--- config.mk ---
export PLATFORM = asap7
export DESIGN_NAME = riscv_reset_seq
export DESIGN_NICKNAME = d
export VERILOG_FILES = /design/src/rtl/riscv_reset_pkg.sv /design/src/rtl/riscv_btn_debounce.sv /design/src/rtl/riscv_reset_seq.sv
export SDC_FILE = /design/constraint.sdc
export NUM_CORES = 1
export LEC_CHECK = 0
export BUFFER_PORTS_ARGS = -buffer_cell BUFx2_ASAP7_75t_R
export CORE_ASPECT_RATIO = 0.6
export CORE_MARGIN = 0.5
export CORE_UTILIZATION = 55
export CORNER = TC
export CTS_CLUSTER_SIZE = 16
export DETAILED_ROUTE_END_ITERATION = 16
export GPL_ROUTABILITY_DRIVEN = 1
export PLACE_DENSITY_LB_ADDON = 0.08
export SLEW_MARGIN = 20
export SYNTH_ARGS = -nofsm -noshare
export SYNTH_HDL_FRONTEND = slang
export SYNTH_SLANG_ARGS = --single-unit
export TNS_END_PERCENT = 50
--- constraint.sdc ---
# times in ps, capacitances in fF
create_clock -name clk_i -period 540 [get_ports clk_i]
set_input_delay 0 -clock clk_i [delete_from_list [all_inputs] [get_ports clk_i]]
set_output_delay 0 -clock clk_i [all_outputs]
set_load 1 [all_outputs]
--- src/rtl/riscv_reset_pkg.sv ---
// riscv_reset_pkg: shared state/cause encodings for the reset sequencer
package riscv_reset_pkg;
  typedef enum logic [1:0] {S_HOLD, S_MEM, S_RUN} rst_state_t;
  typedef enum logic [1:0] {CAUSE_POR = 2'd0, CAUSE_BTN = 2'd1, CAUSE_WDT = 2'd2} reset_cause_t;
  function automatic int unsigned max2(input int unsigned a, input int unsigned b);
    return (a > b) ? a : b;
  endfunction
endpackage

--- src/rtl/riscv_btn_debounce.sv ---
// riscv_btn_debounce: 2-flop synchroniser plus debounce for the board reset button
//  clk_i/reset_i : clock, synchronous active-high reset
//  btn_i         : raw async button, high = reset request
//  stable_o      : debounced button level
//  btn_req_o     : one-cycle pulse, high on the cycle the debounced level rises
module riscv_btn_debounce #(
  parameter int unsigned DEBOUNCE_CYCLES = 16
) (
  input  logic clk_i,
  input  logic reset_i,
  input  logic btn_i,
  output logic stable_o,
  output logic btn_req_o
);
  localparam int unsigned DW = $clog2(DEBOUNCE_CYCLES);
  logic          meta;
  logic          sync;
  logic [DW-1:0] dcnt;
  logic          flip;
  // the debounced level flips once sync has disagreed for DEBOUNCE_CYCLES cycles in a row
  assign flip      = (sync != stable_o) && (dcnt == DW'(DEBOUNCE_CYCLES - 1));
  assign btn_req_o = flip && sync;
  always_ff @(posedge clk_i) begin
    if (reset_i) begin
      meta     <= 1'b0;
      sync     <= 1'b0;
      stable_o <= 1'b0;
      dcnt     <= '0;
    end else begin
      meta     <= btn_i;
      sync     <= meta;
      stable_o <= flip ? sync : stable_o;
      dcnt     <= (flip || sync == stable_o) ? '0 : dcnt + 1'b1;
    end
  end
endmodule

--- src/rtl/riscv_reset_seq.sv ---
// riscv_reset_seq: debounced button / watchdog reset sequencer releasing memory, then core
//  clk_i/reset_i : divided core clock, synchronous active-high reset
//  btn_i         : raw board reset button;  wdt_kick_i : watchdog kick from core
//  mem_rst_o/core_rst_o : active-high resets;  run_o : high in S_RUN
//  cause_o       : reset_cause_t of last sequence;  rst_cnt_o : saturating sequence count
//  Optional watchdog: define RISCV_RESET_SEQ_WDT_EN
module riscv_reset_seq
  import riscv_reset_pkg::*;
#(
  parameter int unsigned DEBOUNCE_CYCLES = 16,
  parameter int unsigned HOLD_CYCLES     = 8,
  parameter int unsigned MEM_CYCLES      = 4,
  parameter int unsigned WDT_CYCLES      = 1024
) (
  input  logic       clk_i,
  input  logic       reset_i,
  input  logic       btn_i,
  input  logic       wdt_kick_i,
  output logic       mem_rst_o,
  output logic       core_rst_o,
  output logic       run_o,
  output logic [1:0] cause_o,
  output logic [7:0] rst_cnt_o
);
  localparam int unsigned CW = $clog2(max2(HOLD_CYCLES, MEM_CYCLES) + 1);
  rst_state_t   state, state_d;
  reset_cause_t cause_q, cause_d;
  logic [CW-1:0] cnt, cnt_d;
  logic [7:0]    rcnt_d;
  logic          btn_req;
  logic          btn_stable_unused;
  logic          expire;
  riscv_btn_debounce #(.DEBOUNCE_CYCLES(DEBOUNCE_CYCLES)) u_btn (
    .clk_i    (clk_i),
    .reset_i  (reset_i),
    .btn_i    (btn_i),
    .stable_o (btn_stable_unused),
    .btn_req_o(btn_req)
  );
`ifdef RISCV_RESET_SEQ_WDT_EN
  localparam int unsigned WW = $clog2(WDT_CYCLES);
  logic [WW-1:0] wcnt;
  // a kick on the expiry cycle wins
  assign expire = (state == S_RUN) && !wdt_kick_i && (wcnt == WW'(WDT_CYCLES - 1));
  always_ff @(posedge clk_i) begin
    wcnt <= (reset_i || wdt_kick_i || state != S_RUN || state_d != S_RUN) ? '0 : wcnt + 1'b1;
  end
`else
  logic kick_unused;
  assign kick_unused = wdt_kick_i;
  assign expire      = 1'b0;
`endif
  always_comb begin
    state_d = state;
    cnt_d   = cnt + 1'b1;
    cause_d = cause_q;
    rcnt_d  = rst_cnt_o;
    if (btn_req || expire) begin
      state_d = S_HOLD;
      cnt_d   = '0;
      cause_d = btn_req ? CAUSE_BTN : CAUSE_WDT;
      rcnt_d  = rst_cnt_o + {7'd0, rst_cnt_o != 8'hFF};
    end else if (state == S_HOLD && cnt == CW'(HOLD_CYCLES - 1)) begin
      state_d = S_MEM;
      cnt_d   = '0;
    end else if (state == S_MEM && cnt == CW'(MEM_CYCLES - 1)) begin
      state_d = S_RUN;
      cnt_d   = '0;
    end else if (state == S_RUN) begin
      cnt_d   = '0;
    end
  end
  // outputs are decoded from the next state so they change on the same edge as the state
  always_ff @(posedge clk_i) begin
    if (reset_i) begin
      state      <= S_HOLD;
      cnt        <= '0;
      cause_q    <= CAUSE_POR;
      rst_cnt_o  <= 8'd0;
      mem_rst_o  <= 1'b1;
      core_rst_o <= 1'b1;
      run_o      <= 1'b0;
    end else begin
      state      <= state_d;
      cnt        <= cnt_d;
      cause_q    <= cause_d;
      rst_cnt_o  <= rcnt_d;
      mem_rst_o  <= state_d == S_HOLD;
      core_rst_o <= state_d != S_RUN;
      run_o      <= state_d == S_RUN;
    end
  end
  assign cause_o = cause_q;
endmodule

Word-level counts from Yosys, hierarchy flattened
Cells that the tools add are included.

operators by class
  eq/ne operators = 10
  reduce and logical (&&, ||, !) cells = 9
  mux-type cells = 3
  add/subtract/negate cells = 3

operators with widths
  operator                                              count
  adder 4 x 1 -> 4 bit (second input constant)          2
  adder 8 x 1 -> 8 bit                                  1
  != test 8 bit (second input constant)                 1
  two-way mux 2 bit                                     3
  OR reduction 5 bit                                    1
  equality test 2 bit (second input constant)           2
  equality test 4 x 2 -> 1 bit (second input constant)  1
  equality test 4 x 3 -> 1 bit (second input constant)  1
  equality test 4 bit (second input constant)           1
  logical AND 1 bit                                     4
  zero test 2 bit                                       2
  equality test 2 x 1 -> 1 bit (second input constant)  1
  != test 2 bit (second input constant)                 1
  OR reduction 2 bit                                    1
  equality test 1 bit                                   1
  logical OR 1 bit                                      1
  != test 1 bit                                         1

word-level totals
  register bits = 25
  input bits = 4
  word-level logic and storage cells = 36

Depth between registers and ports, before layout
Gate-level depths: netlist (run 1).

  depth in word-level cells = 6
  depth in mapped cells = 5

Modules after synthesis
A second synthesis (run 1) with hierarchy kept.

unflattened totals
  cell total of the unflattened synthesis = 118
  area total of the unflattened synthesis = 15.601 sq um

modules (own cells, without submodules)
  module              instances  cells each  area each (sq um)
  riscv_reset_seq     1          92          11.664
  riscv_btn_debounce  1          26          3.937

Worst setup path after synthesis (run 1)
Ideal clock, no wire load.

  path type = flip-flop to flip-flop
  start point = reg u_btn.dcnt[1]
  end point = reg rst_cnt_o[7]
  library setup time = 20.8 ps
  clock period less this slack = 263.3 ps
  buffers on the path = 0
  data arrival time = 242.5 ps
  slack = 276.7 ps
  stages on the path, launching flop included = 5
  cells stage by stage = DFFHQNx1 > OR4x2 > OR5x1 > OR4x1 > AOI21x1

on the way
  word-level cells in the longest chain between the ends = 3

ends and longest elaborated chain
  what                      line                      text
  start: declaration        riscv_btn_debounce.sv:18  logic [DW-1:0] dcnt;
  start signal: assignment  riscv_btn_debounce.sv:33  dcnt <= (flip || sync == stable_o) ? '0 : dcnt + 1'b1;
  equality test 4 bit       riscv_btn_debounce.sv:21  assign flip = (sync != stable_o) && (dcnt == DW'(DEBOUNCE_CYCLES - 1));
  logical AND 1 bit         riscv_btn_debounce.sv:21
  logical AND 1 bit         riscv_btn_debounce.sv:22  assign btn_req_o = flip && sync;
  end signal: assignment    riscv_reset_seq.sv:87     rst_cnt_o <= rcnt_d;
  end: declaration          riscv_reset_seq.sv:23     output logic [7:0] rst_cnt_o

No other way between the ends.
A chain may end at the register's enable or synchronous reset.

Worst setup path after layout (run 1)
  start point = reg u_btn.dcnt[0]
  end point = reg rst_cnt_o[7]

The elaborated chain is that of the path after synthesis.

==> results of run 1 <==
-- synth_stat cells --
| cell type | instances |
|---|---|
| DFFHQNx1 | 25 |
| NOR2x1 | 5 |
| OR2x2 | 2 |
| OA21x2 | 3 |
| AND4x1 | 1 |
| AO31x2 | 3 |
| BUFx2 | 2 |
| NOR3x1 | 1 |
| INVx1 | 22 |
| OAI21x1 | 2 |
| OA211x2 | 5 |
| AND2x2 | 5 |
| XOR2x2 | 3 |
| NAND2x1 | 8 |
| AO21x1 | 3 |
| AND3x1 | 8 |
| OR4x2 | 2 |
| OR3x1 | 7 |
| TIELOx1 | 1 |
| AND5x1 | 2 |
| BUFx6f | 1 |
| OR4x1 | 2 |
| AOI21x1 | 4 |
| AND3x2 | 1 |
| OA31x2 | 1 |
| OR5x1 | 2 |
| XNOR2x2 | 1 |
-- state kept, by name (all words and copies together) (netlist names) --
signal	count
mem_rst_o	1
run_o	1
u_btn.stable_o	1
cnt	4
state	2
cause_o	1
core_rst_o	1
rst_cnt_o	8
u_btn.sync	1
u_btn.meta	1
u_btn.dcnt	4
-- cell families (layout without fill, tap and decap cells) --
kind of cell	count (synthesis)	after routing	synth area share, %
buffers and inverters	25	47	7.68
other	1	1	0.268
AO/OA/AOI/OAI	21	21	17.0
flip-flops	25	25	44.6
AND/OR/NAND/NOR	46	46	26.5
XOR/XNOR	4	4	3.93
-- worst max-delay path by stage --
stage               cells after the start  slack [ps]      endpoint
floorplan                               4         277  rst_cnt_o[7]
global placement                        4         263  rst_cnt_o[7]
detailed placement                      4         262  rst_cnt_o[7]
CTS                                     5         242  rst_cnt_o[7]
global route                            5         232  rst_cnt_o[7]
finish                                  5         240  rst_cnt_o[7]
-- metrics by stage --
stage / setup slack [ps] / area, um^2
final: 240 / 18.7
after global routing: 232 / 18.7
after CTS: 242 / 18.7
after detailed placement: 262 / 17.9
after global placement: 263 / 17.9
after floorplan: 277 / 16.3
-- worst max-delay path: stages (launching register included) --
cell and delay [ps]:
DFFHQNx1 81, OR4x2 63, OR5x1 64, OR4x1 48
AOI21x1 14, BUFx2 19
-- metal layers --
metal  global-route usage, %  routed length [um]  vias up
M4                      3.50                  16       10
M2                      17.7                 114      583
M6                         0                   0        0
M1                         -                   -      451
M3                      14.2                 107       40
M5                      1.61                   3        0
M7                         0                   0        -
-- where the power goes --
group,leakage [nW],internal (W),switching (W)
clock,0.273,0.00000759,0.0000160
sequential,5.49,0.0000558,0.00000141
combinational,10.7,0.00000337,0.00000253
total,16.4,0.0000667,0.0000199
-- area by class of cell --
class / instances / area (um^2)
fillers: 156 / 9.48
multi-input cells: 71 / 7.74
flip-flops and latches: 25 / 7.29
repair buffers: 21 / 1.53
inverters: 22 / 0.962
well taps: 30 / 0.875
clock buffers: 4 / 0.292
tie cells: 1 / 0.0437
-- timing repair --
item / 4_1_cts / 5_1_grt
hold buffers: 7 / 0
setup buffers: 0 / 0
endpoints found under the setup margin: 0 / 0
hold endpoints to repair: 4 / 0
==> impl_metrics.tcl, run 1 <==
set metrics [dict create \
    hold_end "cause_o[0]" \
    area_delta_synth_final_pct 14.7 \
    fmax_mhz 3340 \
    overflow 0 \
    start_util_pct 57.9 \
    p_per_area_nw_per_um2 4620 \
    drive_above_1_share_pct 35.4 \
    dp.cells 163 \
    total_power_w 0.0000866 \
    fin_worst_skew_ps 4.05 \
    hold_viol 0 \
    syn_inst 122 \
    yosysSeqAreaShare_pct 44.6 \
    cp.arrival_ps 339 \
    dr.pass1.iters 2 \
    drt.antenna.violating_nets 0 \
    fin_crit_ps 300 \
    die_area_um2 41.9 \
    power.leakage_nw 16.4 \
    fin_crit_sh_pct 55.5 \
    wirelength_um 242 \
    ff2ff_path_depth 5 \
    final_cell_mix "DFFHQNx1, BUFx2, INVx1" \
    place_congestion 0.517 \
    fin_worst_hold_slack_ps 4.94 \
    vias_per_cell 6.23 \
    slew_violations 0 \
    cap_violations 0 \
    cts_max_level 1 \
    cp.required_ps 580 \
    slew_headroom_pct 69.0 \
    root_buffer "BUFx2" \
    die_h_um 5.22 \
    cts_tree "done" \
    min_delay_path_depth 5 \
    diodes 0 \
    critPathCaptureType "flip-flop" \
    synthTopCellsByArea "DFFHQNx1, INVx1, AND3x1" \
    grt_max_degree 15 \
    cts_buffers 3 \
    grt_use_total_pct 7.56 \
    yosys.cell_types.count 27 \
    port_buffers 14 \
    clock_path_buffers 2 \
    synth-seq-cells 25 \
    drc_errors 0 \
    ios 17 \
    peakVddDrop_uv 980 \
    syn_area_per_cell_um2 0.134 \
    crit_type "flip-flop to flip-flop" \
    row_count 15 \
    start_kind "flip-flop" \
    synth_nets 126 \
    die_w_um 8.03 \
    path_clk_slew_ps 41 \
    reg2reg_slack_ps 240 \
    setup_viol 0 \
    hp-class "input port to flip-flop" \
    clock_sinks 25 \
    r2r_start "u_btn.dcnt[0]" \
    fin_util_pct 66.4 \
    setup.worst_path.start "u_btn.dcnt[0]" \
    synth_top_area_share_pct 44.6 \
    cts_resized 0 \
    dpl.hpwl_um 184 \
    r2r-end "rst_cnt_o[7]" \
    worst-path-max-fanout 6 \
    clk_latency_ps 49 \
    final_nets 149 \
    first_global_vias 1010 \
    core-area_um2 28.2 \
    yosys.area.top_type "DFFHQNx1" \
    final_cells 174 \
    drt_iter0_drc 36 \
    worst_pin_slew_ps 99.3 \
    via_count 1084 \
    hp-start "reset_i" \
    wl_per_cell_um 1.39 \
    ys_warn_count 1 \
    rsz0062_at_grt "false" \
    outcome "finished, final reports clean" \
    netlist_area_um2 16.3 \
    grt_pass1_wl_um 405 \
    finalSetupTns_ps 0 \
]
(Power assumes the default switching activity.)
==> run 2: changes to the inputs <==
--- a/config.mk
+++ b/config.mk
@@ -5,10 +5,11 @@
 export SDC_FILE = /design/constraint.sdc
 export NUM_CORES = 1
 export LEC_CHECK = 0
+export ABC_AREA = 1
 export BUFFER_PORTS_ARGS = -buffer_cell BUFx2_ASAP7_75t_R
 export CORE_ASPECT_RATIO = 0.6
 export CORE_MARGIN = 0.5
-export CORE_UTILIZATION = 55
+export CORE_UTILIZATION = 51
 export CORNER = TC
 export CTS_CLUSTER_SIZE = 16
 export DETAILED_ROUTE_END_ITERATION = 16
==> constraint.sdc (replaced) <==
# times in ps, capacitances in fF
create_clock -name clk_i -period 270 [get_ports clk_i]
set_input_delay 0 -clock clk_i [delete_from_list [all_inputs] [get_ports clk_i]]
set_output_delay 0 -clock clk_i [all_outputs]
set_load 1 [all_outputs]
==> impl_metrics.tcl, run 2 <==
set metrics [dict create \
    use_m4_pct 3.36 \
    cp.arrival_ps 289 \
    start_util_pct 55.1 \
    core-area_um2 32.9 \
    area_delta_synth_final_pct 14.1 \
    synth.most_common_cell "DFFHQNx1" \
    worst_pin_slew_ps 57.9 \
    cts_buffers 3 \
    diodes 0 \
    synth_top_area_share_pct 40.2 \
    final_nets 164 \
    vias_per_cell 5.57 \
    clk_latency_ps 49 \
    outcome "finished, final reports clean" \
    drc_errors 0 \
    final_cell_mix "DFFHQNx1, BUFx2, INVx1" \
    top_regs "rst_cnt_o x8, cnt x4, u_btn.dcnt x4" \
    ff2ff_path_depth 7 \
    p_clk_share_pct 27.3 \
    yosys.cell_types.count 29 \
    finalSetupTns_ps 0 \
    stdcell_area_um2 20.7 \
    wl_per_cell_um 1.27 \
    grt_busiest_layer "M2" \
    path_clk_slew_ps 41 \
    min_delay_path_depth 5 \
    drive_above_1_share_pct 40.3 \
    hp-class "input port to flip-flop" \
    fin_worst_skew_ps 4.77 \
    yosys.area.top_type "DFFHQNx1" \
    hold_viol 0 \
    die_h_um 5.62 \
    root_buffer "BUFx2" \
    die_area_um2 48.8 \
    wirelength_um 243 \
    start_kind "flip-flop" \
    syn_inst 137 \
    netlist_area_um2 18.1 \
    power_frac_seq_pct 65.9 \
    ios 17 \
    final_common_cell "DFFHQNx1" \
    cts_max_level 1 \
    intPower_w 0.000132 \
    synth-seq-cells 25 \
    netlist_top_cells_count "DFFHQNx1, INVx1, NOR2x1" \
    port_buffers 14 \
    grt_max_degree 14 \
    fmax_mhz 3980 \
    drt.antenna.violating_nets 0 \
    drt_iter0_drc 11 \
    swShare_pct 22.9 \
    die_w_um 8.70 \
    clock_path_buffers 2 \
    clock_sinks 25 \
    fin_crit_ps 251 \
    cap_violations 0 \
    largest-register "rst_cnt_o" \
    crit_type "flip-flop to flip-flop" \
    p_comb_share_pct 6.8 \
    place_congestion 0.524 \
    largest_reg_flops 8 \
    rsz0062_at_grt "false" \
    grt_pass1_wl_um 428 \
    worst-path-max-fanout 8 \
    slew_headroom_pct 81.9 \
    syn_area_per_cell_um2 0.132 \
    grtUsagem2_pct 16.3 \
    row_count 16 \
    slew_violations 0 \
    critPathCaptureType "flip-flop" \
    via_count 1063 \
    synth_nets 141 \
    dr.pass1.iters 2 \
    fin_crit_sh_pct 93.1 \
    p_per_area_nw_per_um2 8250 \
    dpl.hpwl_um 197 \
    synthTopCellsByArea "DFFHQNx1, NOR2x1, NOR2x2" \
    dpl_cell_area_um2 20.0 \
    grt_use_total_pct 7.17 \
    first_global_vias 1039 \
    ys_warn_count 1 \
    overflow 0 \
    yosysSeqAreaShare_pct 40.2 \
    async_reset_ff_share_pct 0 \
    yosys_most_used_dff "DFFHQNx1" \
    cts_tree "done" \
    m3_usage_pct 13.7 \
    cp.required_ps 308 \
    peakVddDrop_uv 2730 \
    setup_viol 0 \
    power_switching_w 0.0000390 \
    power.leakage_nw 18.5 \
]
run 2: worst max-delay path, cell delays in order, from the launching register on:
cell      delay, ps
DFFHQNx1         80
NOR2x2           28
NAND3x2          21
NOR2x2           26
AND3x4           39
NAND2x2          18
NOR2x2           15
NOR2x2           10
run 2: layout make-up:
cell class	instances	area [um^2]
Fill cell	176	12.2
Multi-Input combinational cell	82	9.19
Sequential cell	25	7.29
Timing Repair Buffer	20	1.47
Inverter	27	1.46
Tap cell	32	0.933
Clock buffer	4	0.292
Tie cell	1	0.0437
run 2: kinds of logic after synthesis:
kind of cell | Yosys count | synth area share [%]
XOR/XNOR | 2 | 1.77
flip-flops | 25 | 40.2
buffers and inverters | 29 | 8.85
AND/OR/NAND/NOR | 61 | 37.6
other | 1 | 0.241
AO/OA/AOI/OAI | 19 | 11.3
run 2: routing by layer:
layer | up-vias | wire length (um) | part of all wire [%]
M7 | - | 0 | 0
M6 | 0 | 0 | 0
M5 | 0 | 6 | 2.5
M4 | 13 | 20 | 8.2
M3 | 49 | 107 | 44
M2 | 543 | 108 | 44
M1 | 458 | - | -
run 2: power groups by stage:
stage               clock [W]  sequential (W)  combinational (W)
detailed placement          0        0.000118          0.0000104
floorplan                   0        0.000117         0.00000958
global placement            0        0.000117          0.0000102
finish              0.0000466        0.000112          0.0000115
global route        0.0000511        0.000113          0.0000122
CTS                 0.0000478        0.000112          0.0000117
run 2: what timing repair did:
item	4_1_cts	5_1_grt
hold buffers	5	0
setup buffers	0	0
gates resized for setup	0	0
endpoints found under the hold margin	7	0
run 2: final timing paths:
| check | to | slack (ps) | from |
|---|---|---|---|
| worst min register to register | u_btn.sync | 44 | u_btn.meta |
| worst min-delay path | state[0] | 4 | reset_i |
| worst max register to register | rst_cnt_o[5] | 19 | u_btn.dcnt[0] |
| worst max-delay path | rst_cnt_o[5] | 19 | u_btn.dcnt[0] |
run 2: metrics by stage:
step	util, %	hold slack, ps	setup WS, ps	power (W)	instances
floorplan	-	7.06	33.3	0.000127	137
global placement	60.9	24.6	26.7	0.000128	182
detailed placement	60.9	24.8	21.4	0.000128	182
CTS	62.9	4.25	17.9	0.000172	191
global route	62.9	4.31	9.75	0.000176	191
finish	62.9	4.39	18.7	0.000171	191
==> run 3: changes to the inputs <==
--- a/config.mk
+++ b/config.mk
@@ -5,12 +5,13 @@
 export SDC_FILE = /design/constraint.sdc
 export NUM_CORES = 1
 export LEC_CHECK = 0
-export ABC_AREA = 1
+export ABC_AREA = 0
 export BUFFER_PORTS_ARGS = -buffer_cell BUFx2_ASAP7_75t_R
 export CORE_ASPECT_RATIO = 0.6
 export CORE_MARGIN = 0.5
-export CORE_UTILIZATION = 51
+export CORE_UTILIZATION = 53
 export CORNER = TC
+export CTS_BUF_LIST = BUFx8_ASAP7_75t_R
 export CTS_CLUSTER_SIZE = 16
 export DETAILED_ROUTE_END_ITERATION = 16
 export GPL_ROUTABILITY_DRIVEN = 1
@@ -18,5 +19,7 @@
 export SLEW_MARGIN = 20
 export SYNTH_ARGS = -nofsm -noshare
 export SYNTH_HDL_FRONTEND = slang
+export SYNTH_HIERARCHICAL = 1
+export SYNTH_MINIMUM_KEEP_SIZE = 0
 export SYNTH_SLANG_ARGS = --single-unit
 export TNS_END_PERCENT = 50
==> impl_metrics.tcl, run 3 <==
set metrics [dict create \
    outcome "finished, final reports clean" \
    dpl.hpwl_um 165 \
    cap_violations 0 \
    final_cell_mix "DFFHQNx1, INVx1, BUFx2" \
    via_count 1001 \
    setup.worst_path.start "u_btn/dcnt[2]" \
    cts_resized 0 \
    r2r_start "u_btn/dcnt[2]" \
    r2r-end "rst_cnt_o[3]" \
    drt.antenna.violating_nets 0 \
    root_buffer "BUFx8" \
    wl_m4_um 14 \
    hold_viol 0 \
    drt_iter0_drc 3 \
    setup_viol 0 \
    grt_max_degree 14 \
    netlist_area_um2 15.6 \
    start_util_pct 55.6 \
    hp-class "input port to flip-flop" \
    fmax_mhz 3830 \
    cts_max_level 1 \
    grt_pass1_wl_um 385 \
    dp_slack_ps 8.72 \
    core-area_um2 28.0 \
    vias_per_cell 5.89 \
    critPathCaptureType "flip-flop" \
    syn_area_per_cell_um2 0.133 \
    worst_pin_slew_ps 62.3 \
    final_cells 170 \
    worst-path-max-fanout 6 \
    largest-register "rst_cnt_o" \
    path_clk_slew_ps 17 \
    start_kind "flip-flop" \
    clock_path_buffers 2 \
    slew_violations 0 \
    power.leakage_nw 17.2 \
    top_regs "rst_cnt_o x8, cnt x4, u_btn/dcnt x4" \
    wl_m2_um 104 \
    fin_crit_ps 261 \
    overflow 0 \
    largest_reg_flops 8 \
    dpl_cell_area_um2 17.7 \
    area_delta_synth_final_pct 19.4 \
    p_per_area_nw_per_um2 10600 \
    final-seq-area_um2 7.29 \
    hp-start "reset_i" \
    clock_sinks 25 \
    wl_per_cell_um 1.29 \
    diodes 0 \
    multiInputGateArea_um2 7.29 \
    syn_inst 117 \
    cts_tree "done" \
    slew_headroom_pct 80.5 \
    die_area_um2 41.5 \
    first_global_vias 919 \
    ys_warn_count 33 \
    row_count 15 \
    die_w_um 7.99 \
    cp.arrival_ps 304 \
    dp.cells 162 \
    min_delay_path_depth 4 \
    route.m3.wl_um 96 \
    dr.pass1.iters 2 \
    synth_nets 121 \
    ff2ff_path_depth 7 \
    setup_ws_ps 8.76 \
    place_congestion 0.476 \
    drive_above_1_share_pct 31.4 \
    wirelength_um 220 \
    port_buffers 14 \
    fin_crit_sh_pct 96.8 \
    crit_type "flip-flop to flip-flop" \
    cts_buffers 3 \
    final_common_cell "DFFHQNx1" \
    crit_path_end "rst_cnt_o[3]" \
    cp.required_ps 313 \
    nFillCells 148 \
    drc_errors 0 \
    die_h_um 5.20 \
    final_nets 145 \
    rsz0062_at_grt "false" \
    grt_use_total_pct 7.21 \
    reg2reg_slack_ps 9 \
    stdcell_area_um2 18.6 \
    finalSetupTns_ps 0 \
    ios 17 \
    clk_latency_ps 46 \
    peakVddDrop_uv 2490 \
    fin_worst_skew_ps 2.30 \
]
## run 3: critical path, stage by stage, from the launching register on
cell      delay [ps]
DFFHQNx1          58
OR3x2             41
NOR2x1            17
AND3x4            36
INVx2             14
OR3x1             36
OR4x1             40
AND3x1            18
## run 3: layout make-up
class                      count  area share [%]
sequential                    25            39.2
clock inverter                 1           0.235
clock buffer                   3            2.83
multi-input combinational     69            39.2
tie                            1           0.235
inverter                      19            4.55
tap                           30            4.71
timing repair buffer          22            8.95
## run 3: where the power goes
| group | internal, W | switching, W | leakage [nW] | total [W] |
|---|---|---|---|---|
| sequential | 0.000112 | 0.00000288 | 5.49 | 0.000115 |
| combinational | 0.00000555 | 0.00000499 | 11.0 | 0.0000106 |
| clock | 0.0000387 | 0.0000326 | 0.742 | 0.0000713 |
| total | 0.000156 | 0.0000405 | 17.2 | 0.000197 |
## run 3: how the worst min path moves through the flow
stage | slack, ps | endpoint
final | 1 | rst_cnt_o[2]
after global routing | 3 | rst_cnt_o[2]
after CTS | 1 | rst_cnt_o[2]
after detailed placement | 23 | u_btn/meta
after global placement | 23 | u_btn/meta
after floorplan | -5 | rst_cnt_o[7]
## run 3: stage by stage
step                      hold slack (ps)  total power [W]  utilization, %
after floorplan                     -5.29         0.000127               -
after global placement               22.9         0.000128            63.3
after detailed placement             23.1         0.000128            63.3
after CTS                            1.49         0.000198            66.4
after global routing                 2.58         0.000201            66.4
final                                1.22         0.000197            66.4
## run 3: timing repair
item	4_1_cts	5_1_grt
hold buffers	4	0
setup buffers	0	0
endpoints found under the hold margin	5	0
## run 3: metal layers
layer	vias to the layer above	share of wire [%]	GRT usage [%]
M1	425	-	-
M2	533	47	17.4
M3	33	44	12.4
M4	10	6.4	3.64
M5	0	2.3	1.93
M6	0	0	0
M7	-	0	0
